==> src/rtl/pipe_ctrl_pkg.sv <==
// Shared types and constants for the pipeline hazard controller.
package pipe_ctrl_pkg;

  typedef enum logic [1:0] {
    RUN      = 2'd0,
    MEM_WAIT = 2'd1,
    FAULT    = 2'd2
  } hz_state_t;

  localparam logic [4:0] REG_X0 = 5'd0;

  // True when a source operand is actually read and names the given destination.
  function automatic logic src_hits_dst(input logic       uses,
                                        input logic [4:0] src,
                                        input logic [4:0] dst);
    return uses & (src == dst);
  endfunction

endpackage

==> src/rtl/pipe_hazard_ctrl_load_use_detect.sv <==
// Combinational load-use hazard compare between the EX load and the ID operands.
module load_use_detect
  import pipe_ctrl_pkg::*;
(
  input  logic       mem_read_ex_i,
  input  logic [4:0] wr_addr_ex_i,
  input  logic [4:0] rs1_id_i,
  input  logic [4:0] rs2_id_i,
  input  logic       uses_rs1_id_i,
  input  logic       uses_rs2_id_i,
  output logic       load_use_o
);

  // A load writing x0 never creates a dependency, so it is excluded.
  assign load_use_o = mem_read_ex_i
                    & (wr_addr_ex_i != REG_X0)
                    & (src_hits_dst(uses_rs1_id_i, rs1_id_i, wr_addr_ex_i)
                     | src_hits_dst(uses_rs2_id_i, rs2_id_i, wr_addr_ex_i));

endmodule

==> src/rtl/pipe_hazard_ctrl.sv <==
// Central stall/flush controller: per-stage enables and flushes, data-memory
// wait watchdog, stall-cycle and redirect counters.
module pipe_hazard_ctrl
  import pipe_ctrl_pkg::*;
#(
  parameter int unsigned MAX_WAIT    = 16,
  parameter int unsigned STALL_CNT_W = 32
) (
  input  logic                   clk,
  input  logic                   reset,
  input  logic                   MemReadEX,
  input  logic [4:0]             WriteRegAddrEX,
  input  logic [4:0]             Rs1ID,
  input  logic [4:0]             Rs2ID,
  input  logic                   UsesRs1ID,
  input  logic                   UsesRs2ID,
  input  logic                   RedirectMEM,
  input  logic                   MemReqMEM,
  input  logic                   DmemReady,
  output logic                   EnPC,
  output logic                   EnIFID,
  output logic                   EnIDEX,
  output logic                   EnEXMEM,
  output logic                   EnMEMWB,
  output logic                   FlushIFID,
  output logic                   FlushIDEX,
  output logic                   FlushEXMEM,
  output logic                   MemFault,
  output logic [STALL_CNT_W-1:0] StallCycles,
  output logic [15:0]            FlushCount
);

  localparam int unsigned             WAIT_W     = $clog2(MAX_WAIT + 1);
  localparam logic [WAIT_W-1:0]       WAIT_LIMIT = WAIT_W'(MAX_WAIT);
  localparam logic [STALL_CNT_W-1:0]  STALL_MAX  = {STALL_CNT_W{1'b1}};
  localparam logic [15:0]             FLUSH_MAX  = 16'hFFFF;

  hz_state_t               state_q, state_d;
  logic [WAIT_W-1:0]       wait_cnt_q, wait_cnt_d, wait_inc_s;
  logic [STALL_CNT_W-1:0]  stall_cnt_q;
  logic [15:0]             flush_cnt_q;
  logic                    mem_fault_q;
  logic                    load_use_s;
  logic                    mem_wait_s;
  logic                    redirect_ok_s;
  logic                    count_stall_s;
  // {PC, IFID, IDEX, EXMEM, MEMWB} and {IFID, IDEX, EXMEM}
  logic [4:0]              en_s;
  logic [2:0]              fl_s;

  load_use_detect u_load_use (
    .mem_read_ex_i (MemReadEX),
    .wr_addr_ex_i  (WriteRegAddrEX),
    .rs1_id_i      (Rs1ID),
    .rs2_id_i      (Rs2ID),
    .uses_rs1_id_i (UsesRs1ID),
    .uses_rs2_id_i (UsesRs2ID),
    .load_use_o    (load_use_s)
  );

  assign mem_wait_s    = MemReqMEM & ~DmemReady;
  assign wait_inc_s    = wait_cnt_q + WAIT_W'(1);
  // A redirect is only taken when the pipeline is live and not held by memory.
  assign redirect_ok_s = (state_q != FAULT) & ~mem_wait_s & RedirectMEM;
  assign count_stall_s = ~en_s[4] & (state_q != FAULT);

  // Steering: fault > memory wait > redirect > load-use > free run.
  always_comb begin
    en_s = 5'b11111;
    fl_s = 3'b000;
    if (!reset) begin
      en_s = 5'b00000;
      fl_s = 3'b000;
    end else begin
      case (state_q)
        RUN, MEM_WAIT: begin
          if (mem_wait_s) begin
            en_s = 5'b00000;
            fl_s = 3'b000;
          end else if (RedirectMEM) begin
            en_s = 5'b11111;
            fl_s = 3'b111;
          end else if (load_use_s) begin
            en_s = 5'b00111;
            fl_s = 3'b010;
          end else begin
            en_s = 5'b11111;
            fl_s = 3'b000;
          end
        end
        FAULT: begin
          en_s = 5'b00000;
          fl_s = 3'b000;
        end
        default: begin
          en_s = 5'b00000;
          fl_s = 3'b000;
        end
      endcase
    end
  end

  // Next state and watchdog count; an illegal encoding is treated as a fault.
  always_comb begin
    state_d    = state_q;
    wait_cnt_d = wait_cnt_q;
    case (state_q)
      RUN, MEM_WAIT: begin
        if (mem_wait_s) begin
          wait_cnt_d = wait_inc_s;
          state_d    = (wait_inc_s == WAIT_LIMIT) ? FAULT : MEM_WAIT;
        end else begin
          wait_cnt_d = '0;
          state_d    = RUN;
        end
      end
      FAULT: begin
        state_d    = FAULT;
        wait_cnt_d = wait_cnt_q;
      end
      default: begin
        state_d    = FAULT;
        wait_cnt_d = '0;
      end
    endcase
  end

  // FSM, watchdog register and sticky fault flag.
  always_ff @(posedge clk or negedge reset) begin
    if (!reset) begin
      state_q     <= RUN;
      wait_cnt_q  <= '0;
      mem_fault_q <= 1'b0;
    end else begin
      state_q     <= state_d;
      wait_cnt_q  <= wait_cnt_d;
      mem_fault_q <= (state_d == FAULT);
    end
  end

  // Saturating performance counters.
  always_ff @(posedge clk or negedge reset) begin
    if (!reset) begin
      stall_cnt_q <= '0;
      flush_cnt_q <= 16'd0;
    end else begin
      if (count_stall_s && (stall_cnt_q != STALL_MAX)) begin
        stall_cnt_q <= stall_cnt_q + STALL_CNT_W'(1);
      end else begin
        stall_cnt_q <= stall_cnt_q;
      end
      if (redirect_ok_s && (flush_cnt_q != FLUSH_MAX)) begin
        flush_cnt_q <= flush_cnt_q + 16'd1;
      end else begin
        flush_cnt_q <= flush_cnt_q;
      end
    end
  end

  assign {EnPC, EnIFID, EnIDEX, EnEXMEM, EnMEMWB} = en_s;
  assign {FlushIFID, FlushIDEX, FlushEXMEM}       = fl_s;
  assign MemFault    = mem_fault_q;
  assign StallCycles = stall_cnt_q;
  assign FlushCount  = flush_cnt_q;

endmodule

==> config.mk <==
export PLATFORM = asap7
export DESIGN_NAME = pipe_hazard_ctrl
export DESIGN_NICKNAME = d
export VERILOG_FILES = /design/src/rtl/pipe_ctrl_pkg.sv /design/src/rtl/pipe_hazard_ctrl_load_use_detect.sv /design/src/rtl/pipe_hazard_ctrl.sv
export SDC_FILE = /design/constraint.sdc
export NUM_CORES = 1
export LEC_CHECK = 0
export ABC_AREA = 1
export BUFFER_PORTS_ARGS = -buffer_cell BUFx3_ASAP7_75t_R
export CORE_UTILIZATION = 50
export CORNER = TC
export DETAILED_ROUTE_END_ITERATION = 8
export GPL_ROUTABILITY_DRIVEN = 0
export PLACE_DENSITY = 0.74
export REMOVE_ABC_BUFFERS = 1
export SETUP_SLACK_MARGIN = 30.0
export SYNTH_ARGS = -nofsm -noshare
export SYNTH_HDL_FRONTEND = slang
export SYNTH_SLANG_ARGS = --single-unit
==> constraint.sdc <==
# times in ps, capacitances in fF
create_clock -name clk -period 370 [get_ports clk]
set_input_delay 74 -clock clk [delete_from_list [all_inputs] [get_ports clk]]
set_output_delay 74 -clock clk [all_outputs]
set_load 0.5 [all_outputs]
**Word-level counts from Yosys, hierarchy flattened**

Index checks and enable logic that the tools add are counted.

- Output and inout bits: 57
- Flip-flop bits (word level): 56
- Logic and storage cells: 49
- Input bits: 23

- Reduce and logical (&&, ||, !) cells: 5
- Muxes and demuxes: 15
- Add/sub/neg operators: 3
- Eq/ne operators: 9
- Bitwise operators: 12

Operators by type and width:

| operator | number |
|---|---|
| adder 32 x 1 -> 32 bit (second input constant) | 1 |
| inequality test 32 bit (second input constant) | 1 |
| two-way mux 5 bit | 6 |
| adder 16 x 1 -> 16 bit (second input constant) | 1 |
| inequality test 16 bit (second input constant) | 1 |
| two-way mux 3 bit | 4 |
| == test 5 bit | 2 |
| case mux 5 bit (2 select lines) | 1 |
| AND 1 bit | 8 |
| two-way mux 2 bit | 4 |
| adder 5 x 1 -> 5 bit (second input constant) | 1 |
| == test 5 bit (second input constant) | 1 |
| nonzero test 5 bit | 1 |
| == test 2 bit (second input constant) | 2 |
| inverter 1 bit | 3 |
| == test 2 x 1 -> 1 bit (second input constant) | 1 |
| logical AND 1 bit | 2 |
| logical NOT 2 bit | 1 |
| inequality test 2 bit (second input constant) | 1 |
| OR reduction 2 bit | 1 |
| OR 1 bit | 1 |

**Longest topological paths before layout**

Gate-level depths: netlist of run 1.

- Depth after elaboration: 12
- Mapped depth: 12
- Gate-level depth less buffers: 10

**Cells and area by module**

Synthesis of run 1 repeated with hierarchy kept, for this count alone.

- Cells, all modules: 480
- Area total of the unflattened synthesis: 62.679 µm²

Modules (own cells, without submodules):

| module | cells each | area an instance (µm²) | instances | sequential area each (µm²) |
|---|---|---|---|---|
| pipe_hazard_ctrl | 456 | 59.647 | 1 | 20.849 |
| load_use_detect | 24 | 3.033 | 1 | 0.000 |

**Least setup slack after synthesis of run 1**

No wires, ideal clock.

- Path type: input-to-output
- Start point: in MemReqMEM
- End point: out EnPC
- Data arrival time: 267.9 ps
- Buffers on the path: 4
- Cell stages on the path: 10
- Required time: 296.0 ps
- Setup slack: 28.1 ps
- Cells stage by stage: INVx1 > NOR2x1 > INVx1 > AND3x1 > BUFx2 > INVx1 > AOI21x1 > BUFx2 > BUFx3 > BUFx2

- Cells in the longest elaborated chain, start to end: 4

Ends and longest elaborated chain:

| element | RTL line | RTL |
|---|---|---|
| start, declared | pipe_hazard_ctrl.sv:18 | `input logic MemReqMEM,` |
| AND 1 bit | pipe_hazard_ctrl.sv:61 | `assign mem_wait_s = MemReqMEM & ~DmemReady;` |
| two-way mux 5 bit | pipe_hazard_ctrl.sv:77 | `if (mem_wait_s) begin` |
| two-way mux 5 bit | pipe_hazard_ctrl.sv:75 | `case (state_q)` |
| two-way mux 5 bit | pipe_hazard_ctrl.sv:71 | `if (!reset) begin` |
| end, declared | pipe_hazard_ctrl.sv:20 | `output logic EnPC,` |

No other way between the ends.

**Worst setup path in the final report of run 1**

- Start point: reg stall_cnt_q[5], in the netlist StallCycles[5]
- End point: reg stall_cnt_q[0], in the netlist StallCycles[0]

- Cells in the longest elaborated chain, start to end: 2

Ends and longest elaborated chain:

| element | RTL line | RTL |
|---|---|---|
| start, declared | pipe_hazard_ctrl.sv:40 | `logic [STALL_CNT_W-1:0] stall_cnt_q;` |
| start signal, assigned | pipe_hazard_ctrl.sv:148 | `stall_cnt_q <= stall_cnt_q + STALL_CNT_W'(1);` |
| start signal, assigned | pipe_hazard_ctrl.sv:150 | `stall_cnt_q <= stall_cnt_q;` |
| inequality test 32 bit | pipe_hazard_ctrl.sv:147 | `if (count_stall_s && (stall_cnt_q != STALL_MAX)) begin` |
| logical AND 1 bit | pipe_hazard_ctrl.sv:147 |  |

No other way between the ends.
A chain may end at the register's enable or synchronous reset.

==> impl_metrics.py, run 1 <==
metrics = {
    "synth": {
        "synth-compound-area-share_pct": 13.2,
        "synthSimpleGateAreaFrac_pct": 33.3,
        "ys_ff_latch": 55,
        "synth_xor_area_share_pct": 9.53,
        "ys.warnings.count": 1,
        "netlist.area_leader.share_pct": 35.4,
        "postSynth.asyncResetShare_pct": 100,
        "synth_comb_area_leader": "simple AND/OR/NAND/NOR gates",
        "synthFlopType": "DFFASRHQNx1",
        "yosysTopAreaCell": "DFFASRHQNx1",
        "synthAdderAreaFrac_pct": 0,
        "syn_inst": 440,
        "synth_area_um2": 58.9,
        "ys_types": 29,
        "yosysSeqAreaShare_pct": 35.4,
        "avgSynthCellArea_um2": 0.134,
        "synth.area.top_cells": "DFFASRHQNx1 35%, NOR2x1 12%, XOR2x2 8.2%",
    },
    "worst_hold_path": {
        "min_path_type": "in -> reg",
        "min_path_cells": 3,
        "hold_start": "DmemReady",
        "holdPathEnd": "MemFault$_DFF_PN0_",
    },
    "power_and_ir_drop": {
        "intPower_mw": 0.476,
        "power_switching_mw": 0.331,
        "pwr_density_cell_mw_per_mm2": 11200,
        "p_leak_nw": 54.3,
        "seqPwrFrac_pct": 33.8,
        "ir_drop_mv": 6.38,
        "combPwrFrac_pct": 55.4,
        "switching_share_pct": 41.1,
        "clkPwrFrac_pct": 10.8,
    },
    "timing": {
        "fin_setup_tns_ps": 0,
        "period_share_pct": 88.9,
        "tightestPinTransition_ps": 168,
        "max_freq_mhz": 3040,
        "hold_viol_final": 0,
        "final-setup-viol-count": 0,
        "slew_viol_final": 0,
        "rsz0062_at_grt": "yes",
        "finalClockSkew_ps": 5.91,
        "period_needed_ps": 329,
        "worst_hold_slack_ps": 44.2,
        "max-slew-margin-rel_pct": 47.5,
    },
    "cts": {
        "cts_made_buffers": 5,
        "cts_buffer_depth": 2,
        "clkSlewWorstSetupHoldPaths_ps": 31,
        "cts_tree": "done",
        "clock-sinks": 55,
        "root_buffer": "BUFx4",
        "cts_hold_buf": 0,
        "clock_latency_ps": 62,
        "h-tree-depth": 2,
    },
    "drt": {
        "drt-initial-drc-count": 84,
        "route.vias.total": 4036,
        "finalWirelength_mm": 1.08,
        "final_antenna_net_count": 0,
        "vias_per_cell": 6.05,
        "drc_errors": 0,
        "routedWlPerCell_um": 1.61,
        "dr.pass1.iters": 3,
    },
    "worst_setup_path": {
        "reg2reg_setup_slack_ps": 41,
        "r2r_start": "StallCycles[5]$_DFFE_PN0P_",
        "worstSetupPathType": "reg -> reg",
        "worstReg2RegEnd": "StallCycles[0]$_DFFE_PN0P_",
        "critPathLaunchType": "flop",
        "r2r_cells": 9,
        "path_max_fanout": 6,
        "cp-end-kind": "flop",
        "arrival_ps": 376,
        "cp.required_ps": 418,
    },
    "global_route": {
        "overflow": 0,
        "grt_start_max_net_pins": 56,
        "grt_pass1_vias": 3716,
        "grt_use_total_pct": 8.12,
        "grt_pass1_wl_mm": 1.75,
    },
    "placement": {
        "place_area_um2": 70.0,
        "dpl.hpwl_um": 850,
        "port_buffers": 79,
        "place_inst": 642,
    },
    "layout": {
        "final_cell_area_um2": 72.3,
        "layout_commonest_cell": "BUFx3",
        "drive_gt1_share_pct": 30.4,
        "n_fill_cell": 631,
        "diodes": 0,
        "final_nets": 611,
        "instances_no_fill": 667,
        "regArea_um2": 20.8,
        "multi_input_area_um2": 33.0,
        "final_cell_mix": "99 x BUFx3, 84 x NOR2x1, 70 x INVx1",
        "area_delta_synth_final_pct": 22.8,
    },
    "floorplanning": {
        "coreArea_um2": 114,
        "die_w_um": 12.9,
        "die_area_um2": 165,
        "fp.dieH_um": 12.9,
        "io_pins": 80,
        "row_count": 39,
        "start_util_pct": 51.8,
    },
    "run_status": {
        "status": "completed",
    },
    "flow_run": {
        "maxCapViolCount": 0,
    },
}
[flip-flops by register name (all words and copies together), names as in the netlist]
| register | count |
|---|---|
| FlushCount | 16 |
| MemFault | 1 |
| StallCycles | 32 |
| state_q | 1 |
| wait_cnt_q | 5 |
[worst max-delay path, cell delays in order, from the launching register on]
cell         delay, ps
DFFASRHQNx1         80
NOR2x1              22
AND3x1              34
NAND2x2             21
INVx3               16
NAND3x2             14
OAI21x1             30
NOR2x2              33
BUFx3               31
XOR2x2              33
[per-layer routing]
layer / wire length (um) / share of wire (%) / track usage (%)
M6: 0 / 0 / 0
M5: 54 / 5.0 / 2.89
M3: 532 / 49 / 16.0
M2: 393 / 37 / 18.6
M7: 0 / 0 / 0
M4: 96 / 8.9 / 2.37
[synth_stat cells, types with 6 or more instances]
master	number
AOI21x1	19
XOR2x2	30
NOR2x2	6
BUFx2	9
NAND2x1	25
AO21x1	8
NOR2x1	84
DFFASRHQNx1	55
INVx1	70
OAI21x1	35
AND3x1	15
NAND3x1	8
AND2x2	12
NOR3x1	27
BUFx3	7
[timing repair]
item	in CTS	in global routing
setup buffers	4	13
resized for setup	0	3
setup endpoints to repair	26	46
gates cloned	0	0
pin swaps	0	5
[cell type report]
type	instances	share of cell area (%)
Multi-Input combinational cell	289	45.6
Inverter	77	4.84
Clock buffer	5	0.706
Clock inverter	3	0.323
Sequential cell	55	28.8
Timing Repair Buffer	105	13.2
Tap cell	78	3.15
Tie cell	55	3.33
[worst max-delay path by stage]
stage                                     startpoint                          end  slack (ps)  depth (start not counted)
after CTS                 StallCycles[5]$_DFFE_PN0P_   StallCycles[9]$_DFFE_PN0P_          27                          9
after global placement    StallCycles[3]$_DFFE_PN0P_   StallCycles[9]$_DFFE_PN0P_          29                         11
after detailed placement  StallCycles[3]$_DFFE_PN0P_  StallCycles[31]$_DFFE_PN0P_          22                         10
final                     StallCycles[5]$_DFFE_PN0P_   StallCycles[0]$_DFFE_PN0P_          41                          9
after global routing      StallCycles[5]$_DFFE_PN0P_   StallCycles[0]$_DFFE_PN0P_          29                          9
after floorplan           StallCycles[5]$_DFFE_PN0P_  StallCycles[31]$_DFFE_PN0P_        -178                          9
[kinds of logic (layout without fill, tap and decap cells)]
family,Yosys count,in the layout
buf+inv,95,190
other cells,1,55
xor+xnor,35,35
simple gates,186,186
flops,55,55
compound gates,68,68
[power by group through the flow]
| stage | combinational, mW | sequential (mW) | clock, mW |
|---|---|---|---|
| 3_5_place_dp | 0.423 | 0.284 | 0 |
| 5_1_grt | 0.473 | 0.277 | 0.0941 |
| 6_report | 0.447 | 0.273 | 0.0873 |
| 2_1_floorplan | 0.316 | 0.277 | 0 |
| 4_1_cts | 0.429 | 0.277 | 0.0893 |
| 3_3_place_gp | 0.420 | 0.282 | 0 |
[metrics by stage]
| stage | utilization [%] | power, mW | setup slack [ps] |
|---|---|---|---|
| final | 63.6 | 0.807 | 41.1 |
| after global routing | 63.6 | 0.844 | 29.0 |
| after CTS | 62.5 | 0.795 | 27.5 |
| after detailed placement | 61.5 | 0.707 | 21.7 |
| after global placement | 61.5 | 0.702 | 29.5 |
| after floorplan | - | 0.593 | -178 |
(Power assumes the default switching activity.)
==> inputs of run 2 (changes only) <==
--- a/config.mk
+++ b/config.mk
@@ -15,4 +15,5 @@
 export REMOVE_ABC_BUFFERS = 1
 export SETUP_SLACK_MARGIN = 30.0
+export SLEW_MARGIN = 15
 export SYNTH_ARGS = -nofsm -noshare
 export SYNTH_HDL_FRONTEND = slang
==> constraint.sdc (replaced) <==
# times in ps, capacitances in fF
create_clock -name clk -period 370 [get_ports clk]
set_input_delay 37 -clock clk [delete_from_list [all_inputs] [get_ports clk]]
set_output_delay 37 -clock clk [all_outputs]
set_load 0.5 [all_outputs]
==> impl_metrics.py, run 2 (synthesis results as in run 1) <==
metrics = {
    "placement": {
        "port_buffers": 79,
        "dpl.hpwl_um": 828,
        "place_inst": 641,
        "pre_cts_ws_ps": 24.0,
    },
    "cts": {
        "clkSlewWorstSetupHoldPaths_ps": 31,
        "h-tree-depth": 2,
        "cts_tree": "done",
        "clock-sinks": 55,
        "cts_buffer_depth": 2,
        "clock_latency_ps": 60,
        "cts_made_buffers": 5,
        "cts_hold_buf": 0,
        "root_buffer": "BUFx4",
    },
    "floorplanning": {
        "start_util_pct": 51.8,
        "die_w_um": 12.9,
        "io_pins": 80,
        "fp.dieH_um": 12.9,
        "die_area_um2": 165,
        "row_count": 39,
        "coreArea_um2": 114,
    },
    "worst_setup_path": {
        "cp-endpoint": "StallCycles[0]$_DFFE_PN0P_",
        "r2r_start": "StallCycles[5]$_DFFE_PN0P_",
        "cp.required_ps": 413,
        "critPathLaunchType": "flop",
        "startpoint": "StallCycles[5]$_DFFE_PN0P_",
        "reg2reg_setup_slack_ps": 39,
        "cp-end-kind": "flop",
        "r2r_cells": 9,
        "worstReg2RegEnd": "StallCycles[0]$_DFFE_PN0P_",
        "path_max_fanout": 6,
        "arrival_ps": 375,
        "worstSetupPathType": "reg -> reg",
    },
    "power_and_ir_drop": {
        "p_leak_nw": 54.6,
        "ir_drop_mv": 7.35,
        "pwr_density_cell_mw_per_mm2": 11300,
        "p_total_mw": 0.821,
    },
    "timing": {
        "tightestPinTransition_ps": 200,
        "finalClockSkew_ps": 5.13,
        "period_needed_ps": 331,
        "setup_slack_ps": 38.6,
        "rsz0062_at_grt": "yes",
        "max-slew-margin-rel_pct": 37.6,
        "slew_viol_final": 0,
        "hold_viol_final": 0,
        "final-setup-viol-count": 0,
        "max_freq_mhz": 3020,
        "period_share_pct": 89.6,
        "fin_setup_tns_ps": 0,
    },
    "global_route": {
        "grt_pass1_vias": 3987,
        "use_m2_pct": 18.2,
        "m4_usage_pct": 2.05,
        "overflow": 0,
        "grt_use_total_pct": 8.07,
        "grt_start_max_net_pins": 56,
        "m3_usage_pct": 16.5,
        "busiest_layer": "M2",
        "grt_pass1_wl_mm": 1.78,
    },
    "layout": {
        "largest_reg_flops": 32,
        "area_delta_synth_final_pct": 23.0,
        "instances_no_fill": 667,
        "diodes": 0,
        "layout_commonest_cell": "BUFx3",
        "final_cell_mix": "99 x BUFx3, 84 x NOR2x1, 70 x INVx1",
        "final_nets": 611,
        "drive_gt1_share_pct": 30.4,
    },
    "drt": {
        "route.vias.total": 4074,
        "final_antenna_net_count": 0,
        "routedWlPerCell_um": 1.59,
        "vias_per_cell": 6.11,
        "finalWirelength_mm": 1.06,
        "drt-initial-drc-count": 99,
        "drc_errors": 0,
        "dr.pass1.iters": 3,
    },
    "worst_hold_path": {
        "min_path_type": "in -> async",
    },
    "flow_run": {
        "maxCapViolCount": 0,
    },
    "run_status": {
        "status": "completed",
    },
}
==> run 2: timing repair <==
action | 4_1_cts | 5_1_grt
setup buffers | 5 | 13
setup endpoints to repair | 17 | 45
resized for setup | 1 | 6
pin swaps | 0 | 5
==> run 2: how the worst min path moves through the flow <==
stage / end / slack [ps] / cells past startpoint
after floorplan: FlushCount[0]$_DFFE_PN0P_ / 16 / 0
after global placement: StallCycles[31]$_DFFE_PN0P_ / 55 / 1
after detailed placement: StallCycles[31]$_DFFE_PN0P_ / 56 / 1
after CTS: MemFault$_DFF_PN0_ / 8 / 3
after global routing: FlushCount[4]$_DFFE_PN0P_ / 8 / 2
final: FlushCount[5]$_DFFE_PN0P_ / 5 / 2
==> run 2: layer usage <==
| metal | routed length, um | part of all wire [%] |
|---|---|---|
| M7 | 0 | 0 |
| M6 | 0 | 0 |
| M4 | 67 | 6.3 |
| M2 | 413 | 39 |
| M3 | 531 | 50 |
| M5 | 49 | 4.6 |
==> run 2: critical path, stage by stage, from the launching register on <==
cell,delay (ps)
DFFASRHQNx1,80
NOR2x1,21
AND3x1,34
NAND2x2,18
INVx3,18
NAND3x2,15
OAI21x1,32
NOR2x2,30
BUFx3,30
XOR2x2,33
==> run 2: layout make-up <==
type,instances,area [um^2]
Multi-Input combinational cell,289,33.0
Clock inverter,1,0.0875
Clock buffer,7,0.787
Inverter,77,3.50
Fill cell,627,41.3
Sequential cell,55,20.8
Tap cell,78,2.27
Timing Repair Buffer,105,9.54
Tie cell,55,2.41
==> run 2: power breakdown <==
| group | switching (mW) | internal (mW) |
|---|---|---|
| Combinational | 0.220 | 0.233 |
| Clock | 0.0563 | 0.0400 |
| Sequential | 0.0528 | 0.218 |
| Total | 0.329 | 0.491 |
==> run 2: per-stage QoR <==
step           hold slack (ps)  area (um^2)  utilization, %
2_1_floorplan             15.8         59.7               -
3_3_place_gp              55.3         69.8            61.3
3_5_place_dp              56.4         69.8            61.3
4_1_cts                   7.77         71.1            62.5
5_1_grt                   7.50         72.4            63.7
6_report                  4.97         72.4            63.7
==> inputs of run 3 (changes only) <==
- PLACE_DENSITY: 0.74 -> 0.73
- SYNTH_HIERARCHICAL: not set -> 1
- SYNTH_MINIMUM_KEEP_SIZE: not set -> 0
==> impl_metrics.py, run 3 <==
metrics = {
    "layout": {
        "n_fill_cell": 698,
        "multi_input_area_um2": 37.4,
        "final_cell_mix": "92 x BUFx3, 90 x NOR2x1, 77 x NAND2x1",
        "final_nets": 649,
        "final_cell_area_um2": 75.6,
        "diodes": 0,
        "area_delta_synth_final_pct": 20.6,
        "layout_commonest_cell": "BUFx3",
        "drive_gt1_share_pct": 29.3,
        "largest_reg_flops": 32,
        "regArea_um2": 20.8,
        "post-route-util_pct": 61.4,
    },
    "drt": {
        "finalWirelength_mm": 1.21,
        "wl_m3_um": 629,
        "vias_per_cell": 5.94,
        "routedWlPerCell_um": 1.70,
        "wl_m2_um": 435,
        "drc_errors": 0,
        "final_antenna_net_count": 0,
        "drt-initial-drc-count": 55,
        "top_layer": "M5",
        "wl_m4_um": 105,
        "route.vias.total": 4208,
        "dr.pass1.iters": 4,
    },
    "flow_run": {
        "maxCapViolCount": 0,
    },
    "timing": {
        "setup_slack_ps": 39.8,
        "hold_viol_final": 0,
        "finalClockSkew_ps": 5.07,
        "fin_setup_tns_ps": 0,
        "rsz0062_at_grt": "no",
        "worst_hold_slack_ps": 3.41,
        "max-slew-margin-rel_pct": 68.8,
        "slew_viol_final": 0,
        "final-setup-viol-count": 0,
        "period_share_pct": 89.2,
        "period_needed_ps": 330,
        "max_freq_mhz": 3030,
        "tightestPinTransition_ps": 99.7,
    },
    "worst_setup_path": {
        "cp_num_buf_inv": 2,
        "worstSetupPathType": "reg -> reg",
        "max_stage_delay_ps": 77,
        "arrival_ps": 373,
        "cp-end-kind": "flop",
        "critPathLaunchType": "flop",
        "cp_slowest_cell": "DFFASRHQNx1",
        "crit_chain": "NOR2x2 > NAND2x2 > NOR2x2 > NAND2x2 > OAI21x1 > BUFx3 > INVx3 > OAI21x1 > NAND2x1",
        "path_max_fanout": 11,
        "critPathTopFamily": "simple AND/OR/NAND/NOR gates",
        "cp.required_ps": 413,
    },
    "synth": {
        "synth_commonest_cells": "90 x NOR2x1, 78 x NAND2x1, 68 x INVx1, 55 x DFFASRHQNx1, 34 x XOR2x2",
        "ys_types": 30,
        "ys.warnings.count": 33,
        "synth.area.top_cells": "DFFASRHQNx1 33%, NOR2x1 13%, NAND2x1 11%",
        "yosysTopAreaCell": "DFFASRHQNx1",
        "synth_area_um2": 62.7,
        "yosysMostFrequentCell": "NOR2x1",
        "yosysSeqAreaShare_pct": 33.3,
        "avgSynthCellArea_um2": 0.131,
        "syn_inst": 480,
        "postSynth.asyncResetShare_pct": 100,
        "netlist.area_leader.share_pct": 33.3,
        "synthFlopType": "DFFASRHQNx1",
        "ys_ff_latch": 55,
    },
    "global_route": {
        "grt_pass1_vias": 4155,
        "overflow": 0,
        "grt_pass1_wl_mm": 1.99,
        "grt_start_max_net_pins": 56,
        "grt_use_total_pct": 8.75,
    },
    "placement": {
        "dpl.hpwl_um": 990,
        "port_buffers": 79,
        "pre_cts_ws_ps": 32.9,
        "place_area_um2": 73.6,
    },
    "power_and_ir_drop": {
        "p_leak_nw": 58.5,
        "intPower_mw": 0.298,
        "clkPwrFrac_pct": 18.3,
        "seqPwrFrac_pct": 38.6,
        "pwr_density_cell_mw_per_mm2": 6460,
        "ir_drop_mv": 3.36,
        "switching_share_pct": 39.0,
        "power_switching_mw": 0.191,
        "combPwrFrac_pct": 43.1,
    },
    "cts": {
        "root_buffer": "BUFx4",
        "h-tree-depth": 2,
        "clock_latency_ps": 62,
        "cts_made_buffers": 5,
        "clkSlewWorstSetupHoldPaths_ps": 31,
        "cts_tree": "done",
        "clock-sinks": 55,
        "cts_buffer_depth": 2,
    },
    "floorplanning": {
        "start_util_pct": 50.9,
        "io_pins": 80,
        "fp.dieH_um": 13.2,
        "coreArea_um2": 123,
        "die_area_um2": 174,
        "die_w_um": 13.2,
        "row_count": 41,
    },
    "worst_hold_path": {
        "min_path_type": "in -> reg",
    },
    "run_status": {
        "status": "completed",
    },
}
[run 3: cell count changes after synthesis, sizes merged, moves of 3 or more]
cell	change
XNOR2	-4
AOI21	-4
XOR2	+12
AND3	-5
AND2	+10
NOR2	+6
OAI21	-8
NOR3	-18
INV	-6
NAND3	+7
BUF	-8
OA21	+3
NAND2	+58
[run 3: worst paths after layout]
check / startpoint / endpoint / slack, ps / cells after the start
max: StallCycles[0]$_DFFE_PN0P_ / StallCycles[26]$_DFFE_PN0P_ / 40 / 9
min: DmemReady / MemFault$_DFF_PN0_ / 3 / 3
max reg2reg: StallCycles[0]$_DFFE_PN0P_ / StallCycles[26]$_DFFE_PN0P_ / 40 / 9
min reg2reg: FlushCount[9]$_DFFE_PN0P_ / FlushCount[9]$_DFFE_PN0P_ / 62 / 1
max in group asynchronous: reset / FlushCount[8]$_DFFE_PN0P_ / 323 / 3
min in group asynchronous: reset / StallCycles[22]$_DFFE_PN0P_ / 11 / 3
[run 3: worst reg2reg max path, stage delays in order (launching register included)]
cell and delay (ps):
DFFASRHQNx1 77, NOR2x2 31, NAND2x2 30, NOR2x2 36, NAND2x2 30, OAI21x1 17, BUFx3 41, INVx3 23
OAI21x1 16, NAND2x1 12
[run 3: timing repair]
action / in CTS / in global routing
setup buffers: 0 / 10
endpoints found under the setup margin: 0 / 6
hold buffers: 1 / 0
resized for setup: 0 / 1
hold endpoints to repair: 16 / 0
[run 3: routing by layer]
layer	vias to the layer above	GRT usage, %
M2	2264	18.8
M6	0	0
M3	212	18.7
M7	-	0
M5	0	2.20
M4	48	2.89
M1	1684	-
[run 3: power by group through the flow]
stage	combinational, mW	clock, mW	sequential [mW]
3_3_place_gp	0.194	0	0.194
5_1_grt	0.222	0.0971	0.190
6_report	0.210	0.0896	0.189
4_1_cts	0.198	0.0920	0.190
3_5_place_dp	0.197	0	0.194
2_1_floorplan	0.130	0	0.193
[run 3: cells by family (layout without fill, tap and decap cells)]
logic type	after synthesis	after routing	share of synthesized area, %
XOR/XNOR	43	43	11.2
flip-flops	55	55	33.3
AO/OA/AOI/OAI	55	55	9.89
other	1	55	0.0698
AND/OR/NAND/NOR	245	245	38.5
buffers and inverters	81	174	7.09
[run 3: area by class of cell]
class,count,share of cell area (%)
clock buffer,6,0.771
clock inverter,2,0.521
inverter,71,4.20
multi-input combinational,343,49.5
sequential,55,27.6
tap,82,3.16
tie,55,3.18
timing repair buffer,95,11.1
[run 3: through the flow]
step	total power [mW]	cells
final	0.489	709
after global routing	0.510	709
after detailed placement	0.391	690
after global placement	0.388	690
after floorplan	0.323	524
after CTS	0.480	699
